This run uses the IHP SG13G2 PDK with a modified .lib file. The gates' delay, capacitance and power values were changed, so the results differ from those of the original IHP SG13G2. The other PDK files (.lef, .gds, wire RC) are unchanged.

--- config.mk ---
export PLATFORM = ihp-sg13g2
export DESIGN_NAME = pipeline_hazard_controller
export DESIGN_NICKNAME = d
export VERILOG_FILES = /design/src/rtl/pipeline_hazard_controller_pkg.sv /design/src/rtl/pipeline_hazard_controller_hazard_detect.sv /design/src/rtl/pipeline_hazard_controller.sv
export SDC_FILE = /design/constraint.sdc
export NUM_CORES = 1
export LEC_CHECK = 0
export BUFFER_PORTS_ARGS = -buffer_cell sg13g2_buf_2
export CELL_PAD_IN_SITES_DETAIL_PLACEMENT = 0
export CELL_PAD_IN_SITES_GLOBAL_PLACEMENT = 1
export CORE_UTILIZATION = 39
export DETAILED_ROUTE_END_ITERATION = 8
export LIB_FILES = /design/modified/sg13g2_stdcell_typ_1p20V_25C.lib
export PLACE_DENSITY_LB_ADDON = 0.15
export SETUP_SLACK_MARGIN = 0.4
export SYNTH_ARGS = -nofsm -noshare
export SYNTH_HDL_FRONTEND = slang
export SYNTH_SLANG_ARGS = --single-unit
--- constraint.sdc ---
create_clock -name clk -period 1.55 [get_ports clk]
set_input_delay 0.155 -clock clk [delete_from_list [all_inputs] [get_ports clk]]
set_output_delay 0.155 -clock clk [all_outputs]
set_load 0.02 [all_outputs]
--- src/rtl/pipeline_hazard_controller_pkg.sv ---
`default_nettype none
// ============================================================================
// Module      : pipeline_hazard_controller_pkg
// Description : Shared constants for the pipeline hazard controller.
//               This package holds the register address width, the default
//               MEM access length and the wait-state FSM encodings.
// Revision    : 1.0 - initial release
// ============================================================================
package pipeline_hazard_controller_pkg;

    // Register-file address width. It matches the regfile index width.
    localparam int DEF_REG_ADDR_W      = 4;

    // Default total cycles a MEM-stage SRAM access occupies. The legal range is 1..16.
    localparam int DEF_MEM_WAIT_CYCLES = 5;

    // Default width of the hazard-stall performance counter.
    localparam int DEF_STALL_CNT_W     = 16;

    // Wait-state FSM encoding.
    typedef logic [0:0] state_t;
    localparam state_t ST_IDLE = 1'b0;
    localparam state_t ST_WAIT = 1'b1;

endpackage : pipeline_hazard_controller_pkg
`default_nettype wire

--- src/rtl/pipeline_hazard_controller_hazard_detect.sv ---
`default_nettype none
// ============================================================================
// Module      : pipeline_hazard_controller_hazard_detect
// Description : Read-after-write hazard detector. It compares the ID-stage
//               source operands against the EXE and MEM destinations.
//               With forwarding active, only a load in EXE stalls the pipeline.
//               Purely combinational.
// Revision    : 1.0 - initial release
// ============================================================================
module pipeline_hazard_controller_hazard_detect #(
    parameter int REG_ADDR_W = 4
) (
    input  logic [REG_ADDR_W-1:0] id_src1,
    input  logic [REG_ADDR_W-1:0] id_src2,
    input  logic                  id_src1_valid,
    input  logic                  id_two_src,
    input  logic [REG_ADDR_W-1:0] exe_dest,
    input  logic                  exe_wb_en,
    input  logic                  exe_mem_read,
    input  logic [REG_ADDR_W-1:0] mem_dest,
    input  logic                  mem_wb_en,
    input  logic                  forward_en,
    output logic                  haz
);

    logic w_exe_match;
    logic w_mem_match;

    // A destination matches when a source that is actually read names the same register.
    assign w_exe_match = (id_src1_valid && (id_src1 == exe_dest)) ||
                         (id_two_src    && (id_src2 == exe_dest));
    assign w_mem_match = (id_src1_valid && (id_src1 == mem_dest)) ||
                         (id_two_src    && (id_src2 == mem_dest));

    // The forwarding network covers every RAW case except load-use.
    // A loaded value only exists after MEM, so that case still stalls.
    assign haz = forward_en ? (exe_wb_en && exe_mem_read && w_exe_match)
                            : ((exe_wb_en && w_exe_match) || (mem_wb_en && w_mem_match));

endmodule : pipeline_hazard_controller_hazard_detect
`default_nettype wire

--- src/rtl/pipeline_hazard_controller.sv ---
`default_nettype none
// ============================================================================
// Module      : pipeline_hazard_controller
// Description : Central stall/flush/freeze sequencing for the five-stage
//               pipeline. It combines RAW hazard stalls and taken-branch
//               flushes with the MEM-stage wait-state FSM. It also keeps a
//               saturating count of hazard-stall cycles.
// Revision    : 1.0 - initial release
// ============================================================================
module pipeline_hazard_controller
    import pipeline_hazard_controller_pkg::*;
#(
    parameter int REG_ADDR_W      = DEF_REG_ADDR_W,
    parameter int MEM_WAIT_CYCLES = DEF_MEM_WAIT_CYCLES,
    parameter int STALL_CNT_W     = DEF_STALL_CNT_W
) (
    input  logic                   clk,
    input  logic                   rst,
    input  logic [REG_ADDR_W-1:0]  id_src1,
    input  logic [REG_ADDR_W-1:0]  id_src2,
    input  logic                   id_src1_valid,
    input  logic                   id_two_src,
    input  logic [REG_ADDR_W-1:0]  exe_dest,
    input  logic                   exe_wb_en,
    input  logic                   exe_mem_read,
    input  logic [REG_ADDR_W-1:0]  mem_dest,
    input  logic                   mem_wb_en,
    input  logic                   mem_req,
    input  logic                   forward_en,
    input  logic                   branch_taken,
    output logic                   pc_freeze,
    output logic                   id_exe_bubble,
    output logic                   if_id_flush,
    output logic                   freeze_all,
    output logic                   mem_last,
    output logic [STALL_CNT_W-1:0] stall_count
);

    // The counter is loaded with MEM_WAIT_CYCLES-2 on entry to WAIT.
    // The WAIT cycle at cnt==0 is the release cycle. Together with the IDLE
    // entry cycle, this gives MEM_WAIT_CYCLES-1 frozen cycles in total.
    localparam logic c_MULTI_CYCLE = (MEM_WAIT_CYCLES > 1);
    localparam int   c_CNT_LOAD    = (MEM_WAIT_CYCLES > 1) ? (MEM_WAIT_CYCLES - 2) : 0;
    localparam int   c_CNT_W       = (MEM_WAIT_CYCLES > 2) ? $clog2(MEM_WAIT_CYCLES - 1) : 1;

    state_t                 r_state;
    state_t                 w_state_next;
    logic [c_CNT_W-1:0]     r_cnt;
    logic [c_CNT_W-1:0]     w_cnt_next;
    logic [STALL_CNT_W-1:0] r_stall_count;

    logic                   w_haz;
    logic                   w_freeze_all;
    logic                   w_mem_last;
    logic                   w_pc_freeze;
    logic                   w_id_exe_bubble;
    logic                   w_if_id_flush;

    pipeline_hazard_controller_hazard_detect #(
        .REG_ADDR_W (REG_ADDR_W)
    ) u_hazard_detect (
        .id_src1       (id_src1),
        .id_src2       (id_src2),
        .id_src1_valid (id_src1_valid),
        .id_two_src    (id_two_src),
        .exe_dest      (exe_dest),
        .exe_wb_en     (exe_wb_en),
        .exe_mem_read  (exe_mem_read),
        .mem_dest      (mem_dest),
        .mem_wb_en     (mem_wb_en),
        .forward_en    (forward_en),
        .haz           (w_haz)
    );

    // Wait-state FSM register and its cycle counter. Reset abandons any access in flight.
    always_ff @(posedge clk or posedge rst) begin
        if (rst) begin
            r_state <= ST_IDLE;
            r_cnt   <= '0;
        end else begin
            r_state <= w_state_next;
            r_cnt   <= w_cnt_next;
        end
    end

    // Next-state logic. mem_req is only looked at in IDLE, never while WAIT is running.
    always_comb begin
        w_state_next = r_state;
        w_cnt_next   = r_cnt;
        case (r_state)
            ST_IDLE: begin
                if (mem_req && c_MULTI_CYCLE) begin
                    w_state_next = ST_WAIT;
                    w_cnt_next   = c_CNT_W'(c_CNT_LOAD);
                end
            end
            ST_WAIT: begin
                if (r_cnt != '0) begin
                    w_cnt_next = r_cnt - 1'b1;
                end else begin
                    w_state_next = ST_IDLE;
                end
            end
            default: begin
                w_state_next = ST_IDLE;
                w_cnt_next   = '0;
            end
        endcase
    end

    // FSM outputs (Mealy in IDLE) and the stage-control priority: freeze > branch > hazard.
    always_comb begin
        w_freeze_all    = 1'b0;
        w_mem_last      = 1'b0;
        w_pc_freeze     = 1'b0;
        w_id_exe_bubble = 1'b0;
        w_if_id_flush   = 1'b0;

        case (r_state)
            ST_IDLE: begin
                if (mem_req) begin
                    w_freeze_all = c_MULTI_CYCLE;
                    w_mem_last   = !c_MULTI_CYCLE;
                end
            end
            ST_WAIT: begin
                w_freeze_all = (r_cnt != '0);
                w_mem_last   = (r_cnt == '0);
            end
            default: begin
                w_freeze_all = 1'b0;
                w_mem_last   = 1'b0;
            end
        endcase

        // While frozen, nothing moves. The branch or hazard is still present after release and is acted on then.
        if (!w_freeze_all) begin
            if (branch_taken) begin
                w_if_id_flush   = 1'b1;
                w_id_exe_bubble = 1'b1;
            end else if (w_haz) begin
                w_pc_freeze     = 1'b1;
                w_id_exe_bubble = 1'b1;
            end
        end

        // Reset holds every control output low, whatever the inputs are doing.
        if (rst) begin
            w_freeze_all    = 1'b0;
            w_mem_last      = 1'b0;
            w_pc_freeze     = 1'b0;
            w_id_exe_bubble = 1'b0;
            w_if_id_flush   = 1'b0;
        end
    end

    // Saturating count of hazard-stall cycles. It does not wrap, so it stays meaningful on long runs.
    always_ff @(posedge clk or posedge rst) begin
        if (rst) begin
            r_stall_count <= '0;
        end else if (w_pc_freeze && (r_stall_count != '1)) begin
            r_stall_count <= r_stall_count + 1'b1;
        end
    end

    assign pc_freeze     = w_pc_freeze;
    assign id_exe_bubble = w_id_exe_bubble;
    assign if_id_flush   = w_if_id_flush;
    assign freeze_all    = w_freeze_all;
    assign mem_last      = w_mem_last;
    assign stall_count   = r_stall_count;

endmodule : pipeline_hazard_controller
`default_nettype wire

--- ihp-sg13g2_excerpts/config.mk ---
# From ihp-sg13g2/config.mk (excerpt)
# The design's config.mk overrides what is set with ?=.
export DONT_USE_CELLS += \
sg13g2_lgcp_1 \
sg13g2_sighold \
sg13g2_slgcp_1 \
sg13g2_dfrbp_2
export IO_PLACER_V ?= Metal2
export IO_PLACER_H ?= Metal3
export MIN_ROUTING_LAYER    ?= Metal2
export MAX_ROUTING_LAYER    ?= Metal5
--- ihp-sg13g2_excerpts/tech.lef ---
# From ihp-sg13g2/lef/sg13g2_tech.lef (excerpt)
LAYER Metal2
  TYPE ROUTING ;
  DIRECTION VERTICAL ;
  PITCH 0.48 ;
  WIDTH 0.20 ;
END Metal2
LAYER Metal3
  TYPE ROUTING ;
  DIRECTION HORIZONTAL ;
  PITCH 0.42 ;
  WIDTH 0.20 ;
END Metal3
LAYER Metal4
  TYPE ROUTING ;
  DIRECTION VERTICAL ;
  PITCH 0.48 ;
  WIDTH 0.20 ;
END Metal4
LAYER Metal5
  TYPE ROUTING ;
  DIRECTION HORIZONTAL ;
  PITCH 0.42 ;
  WIDTH 0.20 ;
END Metal5
# From ihp-sg13g2/lef/sg13g2_stdcell.lef (excerpt)
SITE CoreSite
  CLASS CORE ;
  SIZE 0.48 BY 3.78 ;
END CoreSite
--- ihp-sg13g2_excerpts/setRC.tcl ---
# From ihp-sg13g2/setRC.tcl (excerpt)
# Resistance in kohm and capacitance in pF, per um of wire. Final timing uses extracted values instead.
set_layer_rc -layer Metal2 -resistance 2.53519E-03 -capacitance 1.69121E-04
set_layer_rc -layer Metal3 -resistance 1.54329E-03 -capacitance 1.82832E-04
set_layer_rc -layer Metal4 -resistance 6.31424E-04 -capacitance 1.66454E-04
set_layer_rc -layer Metal5 -resistance 6.84051E-04 -capacitance 8.57431E-05
set_wire_rc -signal -resistance 2.07259E-03 -capacitance 1.73072E-04
set_wire_rc -clock -resistance 2.48603E-03 -capacitance 1.44812E-04
--- ihp-sg13g2_excerpts/modified/cells.lib ---
/* Modified .lib (not the original IHP SG13G2 values) */
/* Excerpt of the modified library that the flow read. Cells: for some kinds of gate, the type with
   the most instances after synthesis of the first run. Some cells of the worst setup path after
   synthesis of the first run are included. Delay tables are given for some arcs of that path, cut
   to the rows and columns near its slews and loads. Where several tables fit an arc's edges, the
   slowest sets its delay; tables that set no delay on this path are left out. Further tables are
   examples, with their first few index points only. Everything else is left out. */
/* /design/modified/sg13g2_stdcell_typ_1p20V_25C.lib (modified) */
library (sg13g2_stdcell_typ_1p20V_25C) {
  delay_model : table_lookup;
  capacitive_load_unit (1,pf);
  leakage_power_unit : "1pW";
  time_unit : "1ns";
  voltage_unit : "1V";
  nom_voltage : 1.2;
  power_lut_template (POWER_7x7ds1) {
    variable_1 : input_transition_time;
    variable_2 : total_output_net_capacitance;
  }
  lu_table_template (TIMING_DELAY_7x7ds1) {
    variable_1 : input_net_transition;
    variable_2 : total_output_net_capacitance;
  }
  power_lut_template (passive_POWER_7x1ds1) {
    variable_1 : input_transition_time;
  }
  cell (sg13g2_a221oi_1) {
    area : 14.5152;
    pin (Y) {
      direction : "output";
      function : "!((A1*A2)+(B1*B2)+C1)";
      timing () {
        related_pin : "B1";
        timing_sense : negative_unate;
        timing_type : combinational;
        when : "(A1 * !A2 * B2 * !C1)";
        cell_fall (TIMING_DELAY_7x7ds1) {
          index_1 ("0.0186, 0.0966, 0.174");
          index_2 ("0.001, 0.0234, 0.039");
          values ( \
            "0.0383869, 0.118056, 0.172181", \
            "0.0648776, 0.153608, 0.208105", \
            "0.0817403, 0.184985, 0.242301" \
          );
        }
      }
    }
    pin (A1) {
      direction : "input";
      capacitance : 0.00326321;
      rise_capacitance : 0.00323537;
      fall_capacitance : 0.00329104;
    }
    pin (A2) {
      direction : "input";
      capacitance : 0.00330272;
      rise_capacitance : 0.00335584;
      fall_capacitance : 0.00324961;
    }
    pin (B1) {
      direction : "input";
      capacitance : 0.00321698;
      rise_capacitance : 0.00320783;
      fall_capacitance : 0.00322614;
    }
    pin (B2) {
      direction : "input";
      capacitance : 0.00332265;
      rise_capacitance : 0.00339378;
      fall_capacitance : 0.00325153;
    }
    pin (C1) {
      direction : "input";
      capacitance : 0.00314149;
      rise_capacitance : 0.00322671;
      fall_capacitance : 0.00305627;
    }
  }
  cell (sg13g2_a22oi_1) {
    area : 10.8486;
    cell_leakage_power : 212.463;
    pin (Y) {
      direction : "output";
      function : "!((A1*A2)+(B1*B2))";
    }
    pin (A1) {
      direction : "input";
      capacitance : 0.00341397;
      rise_capacitance : 0.00338863;
      fall_capacitance : 0.00343932;
    }
    pin (A2) {
      direction : "input";
      capacitance : 0.00340526;
      rise_capacitance : 0.00346177;
      fall_capacitance : 0.00334876;
    }
    pin (B1) {
      direction : "input";
      capacitance : 0.00334166;
      rise_capacitance : 0.00349256;
      fall_capacitance : 0.00319077;
    }
    pin (B2) {
      direction : "input";
      capacitance : 0.00331693;
      rise_capacitance : 0.00338667;
      fall_capacitance : 0.0032472;
    }
  }
  cell (sg13g2_and2_1) {
    area : 9.072;
    cell_leakage_power : 180.269;
    pin (X) {
      direction : "output";
      function : "(A*B)";
    }
    pin (A) {
      direction : "input";
      capacitance : 0.00226288;
      rise_capacitance : 0.00226449;
      fall_capacitance : 0.00226126;
    }
    pin (B) {
      direction : "input";
      capacitance : 0.00225715;
      rise_capacitance : 0.00230465;
      fall_capacitance : 0.00220964;
    }
  }
  cell (sg13g2_and3_1) {
    area : 12.7008;
    pin (X) {
      direction : "output";
      function : "(A*B*C)";
      timing () {
        related_pin : "A";
        timing_sense : positive_unate;
        timing_type : combinational;
        cell_rise (TIMING_DELAY_7x7ds1) {
          index_1 ("0.0966, 0.174, 0.3294");
          index_2 ("0.001, 0.0234");
          values ( \
            "0.144823, 0.235403", \
            "0.17237, 0.264777", \
            "0.21236, 0.307523" \
          );
        }
      }
    }
    pin (A) {
      direction : "input";
      capacitance : 0.00225679;
      rise_capacitance : 0.00225045;
      fall_capacitance : 0.00226312;
    }
    pin (B) {
      direction : "input";
      capacitance : 0.00223782;
      rise_capacitance : 0.00227531;
      fall_capacitance : 0.00220034;
    }
    pin (C) {
      direction : "input";
      capacitance : 0.00224501;
      rise_capacitance : 0.00229318;
      fall_capacitance : 0.00219683;
    }
  }
  cell (sg13g2_buf_4) {
    area : 14.5152;
    pin (X) {
      direction : "output";
      function : "A";
      timing () {
        related_pin : "A";
        timing_sense : positive_unate;
        timing_type : combinational;
        cell_rise (TIMING_DELAY_7x7ds1) {
          index_1 ("0.0186, 0.0966, 0.174");
          index_2 ("0.001, 0.0936");
          values ( \
            "0.0538557, 0.111319", \
            "0.0855471, 0.143909", \
            "0.107972, 0.168214" \
          );
        }
      }
    }
    pin (A) {
      direction : "input";
      capacitance : 0.00351704;
      rise_capacitance : 0.00366624;
      fall_capacitance : 0.00336785;
    }
  }
  cell (sg13g2_buf_8) {
    area : 23.5872;
    cell_leakage_power : 651.129;
    pin (X) {
      direction : "output";
      function : "A";
    }
    pin (A) {
      direction : "input";
      capacitance : 0.00813749;
      rise_capacitance : 0.00827341;
      fall_capacitance : 0.00800158;
    }
  }
  cell (sg13g2_dfrbpq_1) {
    area : 48.9888;
    cell_leakage_power : 367.572;
    pin (Q) {
      direction : "output";
      function : "IQ";
      timing () {
        related_pin : "CLK";
        timing_sense : non_unate;
        timing_type : rising_edge;
        cell_rise (TIMING_DELAY_7x7ds1) {
          index_1 ("0.0186, 0.0966");
          index_2 ("0.0234, 0.039, 0.0648");
          values ( \
            "0.252574, 0.301954, 0.383886", \
            "0.29606, 0.345573, 0.427096" \
          );
        }
      }
    }
    pin (CLK) {
      direction : "input";
      capacitance : 0.00249271;
      rise_capacitance : 0.00267242;
      fall_capacitance : 0.00228306;
      internal_power () {
        rise_power (passive_POWER_7x1ds1) {
          index_1 ("0.0186, 0.0966, 0.174");
          values ( \
            "0.0129248, 0.0124728, 0.0125037" \
          );
        }
      }
    }
    pin (D) {
      direction : "input";
      capacitance : 0.00127766;
      rise_capacitance : 0.00126858;
      fall_capacitance : 0.00128675;
    }
    pin (RESET_B) {
      direction : "input";
      capacitance : 0.00457799;
      rise_capacitance : 0.00458693;
      fall_capacitance : 0.00457054;
    }
    ff (IQ,IQN) {
      clear : "RESET_B'";
      clocked_on : "CLK";
      next_state : "D";
    }
  }
  cell (sg13g2_inv_1) {
    area : 5.4432;
    cell_leakage_power : 64.2633;
    pin (Y) {
      direction : "output";
      function : "!(A)";
      timing () {
        related_pin : "A";
        timing_sense : negative_unate;
        timing_type : combinational;
        cell_rise (TIMING_DELAY_7x7ds1) {
          index_1 ("0.0186, 0.0966, 0.174");
          index_2 ("0.001, 0.0234, 0.039");
          values ( \
            "0.0205647, 0.0848969, 0.128137", \
            "0.0398334, 0.127379, 0.172342", \
            "0.0494593, 0.16103, 0.211237" \
          );
        }
      }
    }
    pin (A) {
      direction : "input";
      capacitance : 0.00312552;
      rise_capacitance : 0.00318193;
      fall_capacitance : 0.00306912;
    }
  }
  cell (sg13g2_mux2_1) {
    area : 18.144;
    cell_leakage_power : 187.218;
    pin (X) {
      direction : "output";
      function : "(!S*A0)+(S*A1)";
      timing () {
        related_pin : "A0";
        timing_sense : positive_unate;
        timing_type : combinational;
        cell_rise (TIMING_DELAY_7x7ds1) {
          index_1 ("0.0186, 0.0966, 0.174");
          index_2 ("0.001, 0.0234");
          values ( \
            "0.0847611, 0.160528", \
            "0.122863, 0.198986", \
            "0.14879, 0.225872" \
          );
        }
      }
    }
    pin (A0) {
      direction : "input";
      capacitance : 0.00308641;
      rise_capacitance : 0.00313354;
      fall_capacitance : 0.00303927;
    }
    pin (A1) {
      direction : "input";
      capacitance : 0.00320192;
      rise_capacitance : 0.00324886;
      fall_capacitance : 0.00315498;
    }
    pin (S) {
      direction : "input";
      capacitance : 0.00560584;
      rise_capacitance : 0.00565721;
      fall_capacitance : 0.00555447;
    }
  }
  cell (sg13g2_nand3_1) {
    area : 9.072;
    cell_leakage_power : 80.21;
    pin (Y) {
      direction : "output";
      function : "!(A*B*C)";
      timing () {
        related_pin : "C";
        timing_sense : negative_unate;
        timing_type : combinational;
        cell_rise (TIMING_DELAY_7x7ds1) {
          index_1 ("0.0186, 0.0966");
          index_2 ("0.001, 0.0234, 0.039");
          values ( \
            "0.0263647, 0.080551, 0.11713", \
            "0.051873, 0.117257, 0.154598" \
          );
        }
      }
      internal_power () {
        related_pin : "C";
        rise_power (POWER_7x7ds1) {
          index_1 ("0.0186, 0.0966");
          index_2 ("0.001, 0.0234");
          values ( \
            "0.0021421, 0.00215296", \
            "0.00194873, 0.00205578" \
          );
        }
      }
    }
    pin (A) {
      direction : "input";
      capacitance : 0.00354212;
      rise_capacitance : 0.00358636;
      fall_capacitance : 0.00349787;
    }
    pin (B) {
      direction : "input";
      capacitance : 0.00370167;
      rise_capacitance : 0.00383134;
      fall_capacitance : 0.00357201;
    }
    pin (C) {
      direction : "input";
      capacitance : 0.00366438;
      rise_capacitance : 0.00381331;
      fall_capacitance : 0.00351545;
    }
  }
  cell (sg13g2_nor2_1) {
    area : 7.2576;
    cell_leakage_power : 106.142;
    pin (Y) {
      direction : "output";
      function : "!(A+B)";
    }
    pin (A) {
      direction : "input";
      capacitance : 0.00337515;
      rise_capacitance : 0.00334352;
      fall_capacitance : 0.00340679;
    }
    pin (B) {
      direction : "input";
      capacitance : 0.00324016;
      rise_capacitance : 0.00332197;
      fall_capacitance : 0.00315833;
    }
  }
  cell (sg13g2_nor3_1) {
    area : 9.072;
    pin (Y) {
      direction : "output";
      function : "!(A+B+C)";
      timing () {
        related_pin : "C";
        timing_sense : negative_unate;
        timing_type : combinational;
        cell_rise (TIMING_DELAY_7x7ds1) {
          index_1 ("0.0186, 0.0966");
          index_2 ("0.001, 0.0234, 0.039");
          values ( \
            "0.0626658, 0.291729, 0.447469", \
            "0.0911179, 0.325265, 0.481616" \
          );
        }
      }
    }
    pin (A) {
      direction : "input";
      capacitance : 0.00334219;
      rise_capacitance : 0.00329684;
      fall_capacitance : 0.00338752;
    }
    pin (B) {
      direction : "input";
      capacitance : 0.00335471;
      rise_capacitance : 0.00334404;
      fall_capacitance : 0.00336539;
    }
    pin (C) {
      direction : "input";
      capacitance : 0.00321762;
      rise_capacitance : 0.00330356;
      fall_capacitance : 0.00313169;
    }
  }
  cell (sg13g2_o21ai_1) {
    area : 9.072;
    cell_leakage_power : 146.902;
    pin (Y) {
      direction : "output";
      function : "!((A1+A2)*B1)";
      timing () {
        related_pin : "A1";
        timing_sense : negative_unate;
        timing_type : combinational;
        cell_rise (TIMING_DELAY_7x7ds1) {
          index_1 ("0.0186, 0.0966, 0.174");
          index_2 ("0.001, 0.0234, 0.039");
          values ( \
            "0.0454522, 0.152066, 0.225069", \
            "0.0648368, 0.174102, 0.247297", \
            "0.0774411, 0.19296, 0.266423" \
          );
        }
      }
    }
    pin (A1) {
      direction : "input";
      capacitance : 0.00411329;
      rise_capacitance : 0.0042263;
      fall_capacitance : 0.00400028;
    }
    pin (A2) {
      direction : "input";
      capacitance : 0.00407553;
      rise_capacitance : 0.0043036;
      fall_capacitance : 0.00384747;
    }
    pin (B1) {
      direction : "input";
      capacitance : 0.00391575;
      rise_capacitance : 0.00402554;
      fall_capacitance : 0.00380596;
    }
  }
  cell (sg13g2_or2_1) {
    area : 9.072;
    cell_leakage_power : 175.789;
    pin (X) {
      direction : "output";
      function : "(A+B)";
      timing () {
        related_pin : "A";
        timing_sense : positive_unate;
        timing_type : combinational;
        cell_rise (TIMING_DELAY_7x7ds1) {
          index_1 ("0.0186, 0.0966");
          index_2 ("0.001, 0.0234, 0.039");
          values ( \
            "0.0411477, 0.0893089, 0.121015", \
            "0.0682772, 0.11682, 0.148565" \
          );
        }
      }
    }
    pin (A) {
      direction : "input";
      capacitance : 0.0025675;
      rise_capacitance : 0.00255767;
      fall_capacitance : 0.00257732;
    }
    pin (B) {
      direction : "input";
      capacitance : 0.002389;
      rise_capacitance : 0.00244292;
      fall_capacitance : 0.00233508;
    }
  }
  cell (sg13g2_xnor2_1) {
    area : 14.5152;
    pin (Y) {
      direction : "output";
      function : "!(A^B)";
      timing () {
        related_pin : "B";
        timing_sense : positive_unate;
        timing_type : combinational;
        when : "A";
        cell_rise (TIMING_DELAY_7x7ds1) {
          index_1 ("0.0186, 0.0966, 0.174");
          index_2 ("0.001, 0.0234");
          values ( \
            "0.0762405, 0.151084", \
            "0.112371, 0.188901", \
            "0.13628, 0.213812" \
          );
        }
      }
    }
    pin (A) {
      direction : "input";
      capacitance : 0.00635262;
      rise_capacitance : 0.00639013;
      fall_capacitance : 0.00631512;
    }
    pin (B) {
      direction : "input";
      capacitance : 0.00574979;
      rise_capacitance : 0.00577386;
      fall_capacitance : 0.00572572;
    }
  }
  cell (sg13g2_xor2_1) {
    area : 14.5152;
    cell_leakage_power : 271.681;
    pin (X) {
      direction : "output";
      function : "(A^B)";
      internal_power () {
        related_pin : "B";
        rise_power (POWER_7x7ds1) {
          index_1 ("0.0186, 0.0966, 0.174");
          index_2 ("0.001, 0.0234");
          values ( \
            "0.0106128, 0.00998748", \
            "0.00957203, 0.00948912", \
            "0.00933957, 0.0093712" \
          );
        }
      }
    }
    pin (A) {
      direction : "input";
      capacitance : 0.00649216;
      rise_capacitance : 0.00656942;
      fall_capacitance : 0.00641487;
    }
    pin (B) {
      direction : "input";
      capacitance : 0.00580324;
      rise_capacitance : 0.00589495;
      fall_capacitance : 0.00571153;
    }
  }
}
Results with the modified .lib:
### Cells and area after synthesis of the first run, for the excerpt's cell types

Instances and area
* dfrbpq_1: count 19, area of all instances 930.8 um^2
* xor2_1: count 17, area of all instances 246.8 um^2
* xnor2_1: count 13, area of all instances 188.7 um^2
* nand3_1: count 8, area of all instances 72.6 um^2
* nor2_1: count 7, area of all instances 50.8 um^2
* and2_1: count 5, area of all instances 45.4 um^2
* nor3_1: count 5, area of all instances 45.4 um^2
* inv_1: count 4, area of all instances 21.8 um^2
* and3_1: count 3, area of all instances 38.1 um^2
* o21ai_1: count 3, area of all instances 27.2 um^2
* a22oi_1: count 2, area of all instances 21.7 um^2
* buf_8: count 1, area of all instances 23.6 um^2
* mux2_1: count 1, area of all instances 18.1 um^2
* a221oi_1: count 1, area of all instances 14.5 um^2
* buf_4: count 1, area of all instances 14.5 um^2
* or2_1: count 1, area of all instances 9.1 um^2
* types not in the excerpt (10): count 28, area of all instances 295.7 um^2
* total: count 119, area of all instances 2064.7 um^2

### Cell delays on the worst setup path before layout of the first run

No wires, ideal clock.

* path kind: reg2reg
* clock arrival at the launching flip-flop: 0.0000 ns

Arcs
* dfrbpq_1: arc CLK -> Q, edges rise -> rise, input slew 0.0000 ns, fanout 5, output load 0.0360 pF, cell delay 0.2821 ns, arrival at the output 0.2821 ns
* and3_1: arc A -> X, edges rise -> rise, input slew 0.1751 ns, fanout 1, output load 0.0037 pF, cell delay 0.1837 ns, arrival at the output 0.4657 ns
* buf_4: arc A -> X, edges rise -> rise, input slew 0.0463 ns, fanout 9, output load 0.0317 pF, cell delay 0.0842 ns, arrival at the output 0.5500 ns
* nand4_1: arc D -> Y, edges rise -> fall, input slew 0.0373 ns, fanout 1, output load 0.0031 pF, cell delay 0.0892 ns, arrival at the output 0.6392 ns
* nor3_1: arc C -> Y, edges fall -> rise, input slew 0.0812 ns, fanout 2, output load 0.0063 pF, cell delay 0.1411 ns, arrival at the output 0.7803 ns
* a221oi_1: arc B1 -> Y, edges rise -> fall, input slew 0.1431 ns, fanout 5, output load 0.0222 pF, cell delay 0.1671 ns, arrival at the output 0.9474 ns
* buf_8: arc A -> X, edges fall -> fall, input slew 0.1475 ns, fanout 10, output load 0.0374 pF, cell delay 0.0986 ns, arrival at the output 1.0460 ns
* nand3_1: arc C -> Y, edges fall -> rise, input slew 0.0260 ns, fanout 1, output load 0.0058 pF, cell delay 0.0406 ns, arrival at the output 1.0866 ns
* xnor2_1: arc B -> Y, edges rise -> rise, input slew 0.0519 ns, fanout 1, output load 0.0013 pF, cell delay 0.0926 ns, arrival at the output 1.1791 ns

* data arrival time: 1.1791 ns
* required time: 1.4023 ns
* path slack: 0.2232 ns

Results with the modified .lib:
==> results.cfg, run 1 <==
[outcome]
status = completed

[yosys]
synth_mux_area_share_pct = 0.879
synth_compound_area_share_pct = 4.57
ys_ff_latch = 19
avgSynthCellArea_um2 = 17.4
yosys.area_share.simple_pct = 24.7
synth_area_leaders = dfrbpq_1 (45%), xor2_1 (12%), xnor2_1 (9.1%)
syn_nets = 145
synth_cell_types = 26
synth_comb_area_leader = simple AND/OR/NAND/NOR gates
synth_top_area_share_pct = 45.1
synth_xor_area_share_pct = 21.1
yosys.area.top_type = dfrbpq_1
syn-cell-area_um2 = 2060
synthCells = 119
yosysSeqAreaShare_pct = 45.1
yosys_warnings = 1

[route]
drt-metal2-wl_um = 2920
dr_wl_metal3_um = 1850
routedWlPerCell_um = 22.8
metal4_length_um = 78
num_vias = 1113
finalWirelength_um = 4840
via_per_inst = 5.25
drtIter0Drc = 96
drt_pass1_iterations = 4
antenna_left = 0
drcViolationCount = 0

[critical_path]
cp_data_required_time_ns = 1.55
cp_max_fo = 7
cp-end-kind = flop
worst_setup_path_startpoint = id_src2[1]
path_delay_family = simple AND/OR/NAND/NOR gates
cpMostUsedCell = buf_2
crit_path_top_delay_cell = a221oi_1
max_stage_delay_ns = 0.18
path_cells = buf_2 -> xor2_1 -> nor4_2 -> a22oi_1 -> a221oi_1 -> buf_2 -> nand4_1 -> xnor2_1
crit_buf_inv = 2
timing_worst_setup_path_type = in2reg
r2r-start = stall_count[5]$_DFFE_PP0P_
arrival_ns = 1.19
worstSetupStartpointType = input pin

[cells_and_area]
final_nets = 237
fillers = 267
syn2layout_area_growth_pct = 47.6
utilization_pct = 61.8
num_antenna_cells = 0
seqCellArea_um2 = 949
drive_gt1_share_pct = 40.1
final_cell_mix = buf_2 (49), buf_1 (35), xor2_1 (17)
layout_commonest_cell = buf_2
multi_input_area_um2 = 1100

[global_route]
grt_pass1_vias = 1109
grt_pass1_wl_um = 7070
track_usage_pct = 5.72
grt_max_degree = 9
grt-ovfl-total = 0
antenna_found_initial = 0

[cts]
clock-root-buffer = buf_4
cts_sinks = 19
cts_tree = built
cts_hold_buf = 0
numCtsBuffers = 5
htreeDepth = 2
path_clk_slew_ns = 0.03
cts.path.max_buffers = 2
clkLatencyLatePin_ns = 0.14

[power_and_ir_drop]
comb_power_share_pct = 19.3
pwr-share-clk_pct = 17.3
vdd_ir_drop_max_v = 0.00297
power.internal_mw = 1.15
power_frac_seq_pct = 63.4
p_leak_nw = 122
p_per_area_nw_per_um2 = 466
switching_power_mw = 0.269
switching_share_pct = 19.0

[floorplanning]
std_cell_rows = 18
die_area_um2 = 11600
die_x_um = 108
core-area_um2 = 4930
io-pin-count = 47
floorplan.tapcells = 0
start_util_pct = 41.9
die_h_um = 108

[sta]
tightest_slew_ns = 0.167
maxSlewViolCount = 0
layout_min_cycle_time_ns = 1.18
setup_viol = 0
timing.final.crit_share_pct = 76.4
finClkSkew_ns = 0.00370
hold_violations = 0
slew_headroom_pct = 93.3
rsz0062_at_grt = true
drv_fanout = 0
timing.fmax_mhz = 844
setup_ws_ns = 0.365
setup_tns_ns = 0

[min_path]
worstHoldPathType = in2reg
min_from = mem_req

[placement]
io_buffer_count = 46
dp_hpwl_um = 3410
place_ws_ns = 0.155
gp_congestion = 0.539

[flow_run]
drv_cap = 0
final cells by class:
type	instances	share of cell area [%]
timing repair buffer	89	28.8
clock buffer	8	3.15
sequential	19	31.1
multi-input combinational	92	36.2
inverter	4	0.774
routing by layer:
layer,vias to the layer above,GRT usage (%),share of wire [%]
Metal1,608,-,-
Metal2,483,15.4,60
Metal3,22,8.34,38
Metal4,0,0,1.6
Metal5,-,0,0
repair_timing:
item / in CTS / in global routing
gates resized for setup: 19 / 14
pin swaps: 20 / 15
setup endpoints to repair: 15 / 18
setup buffers: 24 / 13
logic make-up (layout without fill, tap and decap cells):
| group | count (synthesis) | after routing |
|---|---|---|
| AND/OR/NAND/NOR | 52 | 52 |
| XOR/XNOR | 30 | 30 |
| flip-flops | 19 | 19 |
| AO/OA/AOI/OAI | 9 | 9 |
| buffers and inverters | 8 | 101 |
| multiplexers | 1 | 1 |
cell usage after synthesis:
master and n:
nand4_1 6, inv_1 4, and2_1 5, a221oi_1 1
or2_1 1, buf_1 1, buf_4 1, nor3_1 5
xor2_1 17, xnor2_1 13, nand3_1 8, a21oi_1 2
a22oi_1 2, buf_2 1, nand2b_1 4, nor4_2 2
mux2_1 1, nor2_1 7, dfrbpq_1 19, nand3b_1 3
o21ai_1 3, and3_1 3, a21o_1 1, and4_1 1
nand2_1 7, buf_8 1
registers in the layout, summed over array words and instances, names as in the netlist:
| signal | flops |
|---|---|
| stall_count | 16 |
| r_cnt | 2 |
| r_state | 1 |
worst reg2reg max path, stage delays in order (launching register included):
cell,delay [ns]
dfrbpq_2,0.22
and2_2,0.14
and2_1,0.13
and4_2,0.26
buf_1,0.07
nand3_1,0.08
mux2_1,0.15
per-stage QoR:
step | total power [mW] | instances | hold WS [ns] | instance area, µm²
2_1_floorplan | 1.04 | 119 | 0.289 | 2100
6_report | 1.42 | 212 | 0.220 | 3050
4_1_cts | 1.40 | 199 | 0.208 | 2880
3_3_place_gp | 1.11 | 167 | 0.309 | 2490
5_1_grt | 1.48 | 212 | 0.215 | 3050
3_5_place_dp | 1.12 | 167 | 0.316 | 2490
power groups by stage:
stage	Sequential, mW	Clock (mW)	Combinational (mW)
floorplan	0.912	0	0.125
global placement	0.909	0	0.204
detailed placement	0.911	0	0.207
CTS	0.901	0.252	0.251
global route	0.904	0.275	0.301
finish	0.900	0.245	0.274
final timing paths:
| kind | end | slack [ns] | cells past startpoint |
|---|---|---|---|
| worst max-delay path | stall_count[11]$_DFFE_PP0P_ | 0.37 | 8 |
| worst min-delay path | r_cnt[1]$_DFFE_PP0P_ | 0.22 | 3 |
| worst max register to register | stall_count[14]$_DFFE_PP0P_ | 0.37 | 6 |
| worst min register to register | r_cnt[1]$_DFFE_PP0P_ | 0.31 | 1 |
| max in group asynchronous | stall_count[8]$_DFFE_PP0P_ | 1.04 | 3 |
| min in group asynchronous | r_state$_DFF_PP0_ | 0.29 | 2 |
(Power assumes the default switching activity.)
==> run 2, diff against run 1 <==
==> constraint.sdc (replaced) <==
create_clock -name clk -period 1.1 [get_ports clk]
set_input_delay 0.11 -clock clk [delete_from_list [all_inputs] [get_ports clk]]
set_output_delay 0.11 -clock clk [all_outputs]
set_load 0.02 [all_outputs]
Results with the modified .lib:
==> results.cfg, run 2 (synthesis results as in run 1) <==
[min_path]
min_from = mem_req
whs_endpoint = r_cnt[1]$_DFFE_PP0P_
worstHoldPathType = in2reg
hold_depth = 3

[sta]
hold_violations = 0
drv_fanout = 0
maxSlewViolCount = 0
slew_headroom_pct = 93.9
timing.final.crit_share_pct = 109
timing.fmax_mhz = 837
rsz0062_at_grt = true
setup_ws_ns = -0.0942
layout_min_cycle_time_ns = 1.19
setup_viol = 14
finalHoldWorstSlack_ns = 0.165
finClkSkew_ns = 0.00515
tightest_slew_ns = 0.153

[floorplanning]
io-pin-count = 47
die_area_um2 = 11600
start_util_pct = 41.9
floorplan.tapcells = 0
std_cell_rows = 18
core-area_um2 = 4930
die_h_um = 108
die_x_um = 108

[global_route]
grt_pass1_wl_um = 7730
antenna_found_initial = 0
grt_pass1_vias = 1252
grt-ovfl-total = 0
grt_max_degree = 9
track_usage_pct = 6.31

[flow_run]
drv_cap = 0

[power_and_ir_drop]
p_per_area_nw_per_um2 = 690
power_mw = 2.15
vdd_ir_drop_max_v = 0.00556
p_leak_nw = 119

[route]
via_per_inst = 5.27
num_vias = 1207
routedWlPerCell_um = 21.5
finalWirelength_um = 4930
drtIter0Drc = 83
drt_pass1_iterations = 4
drcViolationCount = 0
antenna_left = 0

[placement]
io_buffer_count = 46
dp_hpwl_um = 3880
dpl.cell_count = 199
place_ws_ns = -0.126
gp_congestion = 0.553

[critical_path]
arrival_ns = 1.19
cp-end-kind = flop
max_stage_delay_ns = 0.22
path_delay_family = simple AND/OR/NAND/NOR gates
worstSetupStartpointType = flop
path_cells = nand2b_1 -> o21ai_1 -> nand3b_1 -> a221oi_1 -> buf_4 -> buf_1 -> nand4_1 -> xnor2_1
crit_path_top_delay_cell = dfrbpq_2
crit_buf_inv = 2
cp_data_required_time_ns = 1.10
ff2ff_path_depth = 8
timing_worst_setup_path_type = reg2reg
reg2reg_to = stall_count[11]$_DFFE_PP0P_
r2r_setup_slack_ns = -0.09
cp_max_fo = 7
r2r-start = r_state$_DFF_PP0_

[cells_and_area]
final_nets = 254
layout_commonest_cell = buf_2
syn2layout_area_growth_pct = 51.1
num_antenna_cells = 0
seqCellArea_um2 = 949
fillers = 262
multi_input_area_um2 = 1100
drive_gt1_share_pct = 38.4
largest_reg_flops = 16
stdcell_count = 229
final_cell_mix = buf_2 (53), buf_1 (50), xor2_1 (17)

[cts]
numCtsBuffers = 5
clkLatencyLatePin_ns = 0.14
cts_hold_buf = 0
cts.path.max_buffers = 2
path_clk_slew_ns = 0.03
cts_tree = built
cts_sinks = 19
clock-root-buffer = buf_4
htreeDepth = 2

[outcome]
violations = setup timing
status = complete, but fails checks
==> run 2: timing repair <==
item | in CTS | in global routing
resized for setup | 15 | 5
setup endpoints to repair | 21 | 23
pin swaps | 5 | 9
setup buffers | 16 | 6
==> run 2: where the power goes <==
part	internal, mW	switching [mW]
registers	1.23	0.0279
logic	0.291	0.267
clock network	0.194	0.145
total	1.71	0.440
==> run 2: final cells by class <==
cell class | count | area share, %
multi-input combinational | 92 | 35.1
timing repair buffer | 106 | 30.5
sequential | 19 | 30.4
clock buffer | 8 | 3.08
inverter | 4 | 0.872
==> run 2: tightest hold or removal path, cell delays in order <==
cell,delay (ns)
buf_2,0.04
nor2_1,0.04
o21ai_1,0.05
==> run 2: stage by stage <==
| step | instance area (µm²) | TNS [ns] | utilization [%] |
|---|---|---|---|
| CTS | 3070 | -0.429 | 62.2 |
| finish | 3120 | -0.814 | 63.3 |
| detailed placement | 2770 | -1.20 | 56.1 |
| floorplan | 2100 | -1.74 | - |
| global placement | 2770 | -0.918 | 56.1 |
| global route | 3120 | -2.29 | 63.3 |
==> run 2: routing by layer <==
metal	track usage, %	up-vias	wire (µm)
Metal1	-	641	-
Metal2	16.9	544	2770
Metal3	9.24	22	2070
Metal4	0	0	91
Metal5	0	-	0
==> run 2: how the worst max path moves through the flow <==
stage                                          start                           to  slack [ns]  cells after the start
after global placement                   exe_dest[0]  stall_count[11]$_DFFE_PP0P_        -0.1                      8
after CTS                 stall_count[0]$_DFFE_PP0P_   stall_count[4]$_DFFE_PP0P_       -0.05                      8
after global routing               r_state$_DFF_PP0_  stall_count[12]$_DFFE_PP0P_       -0.19                      7
after detailed placement                 exe_dest[1]   stall_count[8]$_DFFE_PP0P_       -0.13                      9
final                              r_state$_DFF_PP0_  stall_count[11]$_DFFE_PP0P_       -0.09                      8
after floorplan           stall_count[0]$_DFFE_PP0P_   stall_count[8]$_DFFE_PP0P_       -0.15                      8
==> run 3, diff against run 2 <==
--- a/config.mk
+++ b/config.mk
@@ -6,9 +6,9 @@
 export NUM_CORES = 1
 export LEC_CHECK = 0
 export BUFFER_PORTS_ARGS = -buffer_cell sg13g2_buf_2
-export CELL_PAD_IN_SITES_DETAIL_PLACEMENT = 0
-export CELL_PAD_IN_SITES_GLOBAL_PLACEMENT = 1
-export CORE_UTILIZATION = 39
+export CELL_PAD_IN_SITES_DETAIL_PLACEMENT = 1
+export CELL_PAD_IN_SITES_GLOBAL_PLACEMENT = 2
+export CORE_UTILIZATION = 32
 export DETAILED_ROUTE_END_ITERATION = 8
 export LIB_FILES = /design/modified/sg13g2_stdcell_typ_1p20V_25C.lib
 export PLACE_DENSITY_LB_ADDON = 0.15
Results with the modified .lib:
==> results.cfg, run 3 (synthesis results as in run 1) <==
[critical_path]
cp_data_required_time_ns = 1.10
path_cells = nand2b_1 -> o21ai_1 -> nand3b_1 -> buf_2 -> buf_2 -> buf_1 -> buf_2 -> a21oi_2 -> nand3_1 -> mux2_1
path_delay_family = simple AND/OR/NAND/NOR gates
timing_worst_setup_path_type = reg2reg
max_stage_delay_ns = 0.21
cpMostUsedCell = buf_2
crit_buf_inv = 4
reg2reg_to = stall_count[14]$_DFFE_PP0P_
cp-end-kind = flop
r2r_setup_slack_ns = -0.10
ff2ff_path_depth = 10
r2r-start = r_cnt[0]$_DFFE_PP0P_
arrival_ns = 1.20
worstSetupStartpointType = flop
crit_path_top_delay_cell = dfrbpq_2
cp_max_fo = 2

[floorplanning]
io-pin-count = 47
die_area_um2 = 13300
start_util_pct = 34.3
std_cell_rows = 20
core-area_um2 = 6020
die_h_um = 115
die_x_um = 115
floorplan.tapcells = 0

[route]
dr_wl_metal3_um = 2130
antenna_left = 0
routedWlPerCell_um = 24.4
drtIter0Drc = 48
metal4_length_um = 100
top_layer_used = Metal5
finalWirelength_um = 5800
drt-metal2-wl_um = 3570
drcViolationCount = 0
via_per_inst = 5.21
num_vias = 1239
drt_pass1_iterations = 4

[cts]
cts_hold_buf = 0
htreeDepth = 2
clock-root-buffer = buf_4
cts_sinks = 19
numCtsBuffers = 5
cts.path.max_buffers = 2
clkLatencyLatePin_ns = 0.14
path_clk_slew_ns = 0.03
cts_tree = built

[global_route]
grt_pass1_wl_um = 8740
grt-ovfl-total = 0
grt_pass1_vias = 1367
grt_max_degree = 9
antenna_found_initial = 0
track_usage_pct = 5.81

[cells_and_area]
multi_input_area_um2 = 1100
fillers = 431
layout_commonest_cell = buf_2
seqCellArea_um2 = 951
drive_gt1_share_pct = 39.9
largest_reg_flops = 16
final_nets = 263
final_cell_mix = buf_2 (55), buf_1 (54), xor2_1 (17)
num_antenna_cells = 0
syn2layout_area_growth_pct = 56.9

[min_path]
whs_endpoint = r_cnt[1]$_DFFE_PP0P_
worstHoldPathType = in2reg
min_from = mem_req
hold_depth = 3

[power_and_ir_drop]
vdd_ir_drop_max_v = 0.00824
p_leak_nw = 150
p_per_area_nw_per_um2 = 684

[sta]
slew_headroom_pct = 93.4
timing.final.crit_share_pct = 109
setup_viol = 18
timing.fmax_mhz = 833
maxSlewViolCount = 0
setup_ws_ns = -0.100
layout_min_cycle_time_ns = 1.20
drv_fanout = 0
tightest_slew_ns = 0.165
hold_violations = 0
finClkSkew_ns = 0.00532
rsz0062_at_grt = true
finalHoldWorstSlack_ns = 0.198

[flow_run]
drv_cap = 0

[placement]
gp_congestion = 0.502
io_buffer_count = 46
place_ws_ns = -0.179
dp_hpwl_um = 4270

[outcome]
violations = setup timing
status = complete, but fails checks
==> run 3: cell count changes in the layout (fill, tap and decap cells not counted), sizes merged <==
| cell | delta |
|---|---|
| buf | +9 |
==> run 3: how the worst max path moves through the flow <==
stage	start	endpoint	cells past startpoint
final	r_cnt[0]$_DFFE_PP0P_	stall_count[14]$_DFFE_PP0P_	10
after global routing	r_state$_DFF_PP0_	stall_count[14]$_DFFE_PP0P_	10
after CTS	stall_count[0]$_DFFE_PP0P_	stall_count[6]$_DFFE_PP0P_	8
after detailed placement	exe_dest[0]	stall_count[6]$_DFFE_PP0P_	9
after global placement	exe_dest[0]	stall_count[12]$_DFFE_PP0P_	9
after floorplan	stall_count[0]$_DFFE_PP0P_	stall_count[8]$_DFFE_PP0P_	8
==> run 3: per-layer routing <==
layer	vias to the layer above	global-route usage, %
Metal1	661	-
Metal3	19	7.89
Metal2	557	16.3
Metal5	-	0
Metal4	2	0.175
==> run 3: worst reg2reg max path, stage by stage, from the launching register on <==
cell and delay (ns):
dfrbpq_2 0.21, nand2b_1 0.09, o21ai_1 0.10, nand3b_1 0.13, buf_2 0.08, buf_2 0.06, buf_1 0.05, buf_2 0.05
a21oi_2 0.05, nand3_1 0.08, mux2_1 0.16
==> run 3: area by class of cell <==
class                   instances  share of cell area [%]
repair buffers                115                    32.8
flip-flops and latches         19                    29.4
inverters                       4                   0.952
clock buffers                   8                    2.97
multi-input cells              92                    33.9
==> run 3: where the power goes <==
part           switching [mW]  internal, mW  total [mW]
logic                   0.296         0.316       0.612
registers              0.0296          1.23        1.26
clock network           0.152         0.195       0.347
total                   0.477          1.74        2.22
==> run 3: repair_timing <==
action | CTS | global route
gates resized for setup | 15 | 15
endpoints found under the setup margin | 21 | 23
hold endpoints to repair | 0 | 0
setup buffers | 23 | 2
pin swaps | 12 | 8
==> run 3: stage by stage <==
stage	total power [mW]	instance area, µm²	std cells	util, %	TNS, ns
floorplan	1.47	2100	119	-	-1.74
global placement	1.63	2800	205	46.4	-1.50
detailed placement	1.65	2800	205	46.4	-1.67
CTS	2.17	3140	236	52.2	-0.705
global route	2.31	3240	238	53.8	-2.51
finish	2.22	3240	238	53.8	-1.07
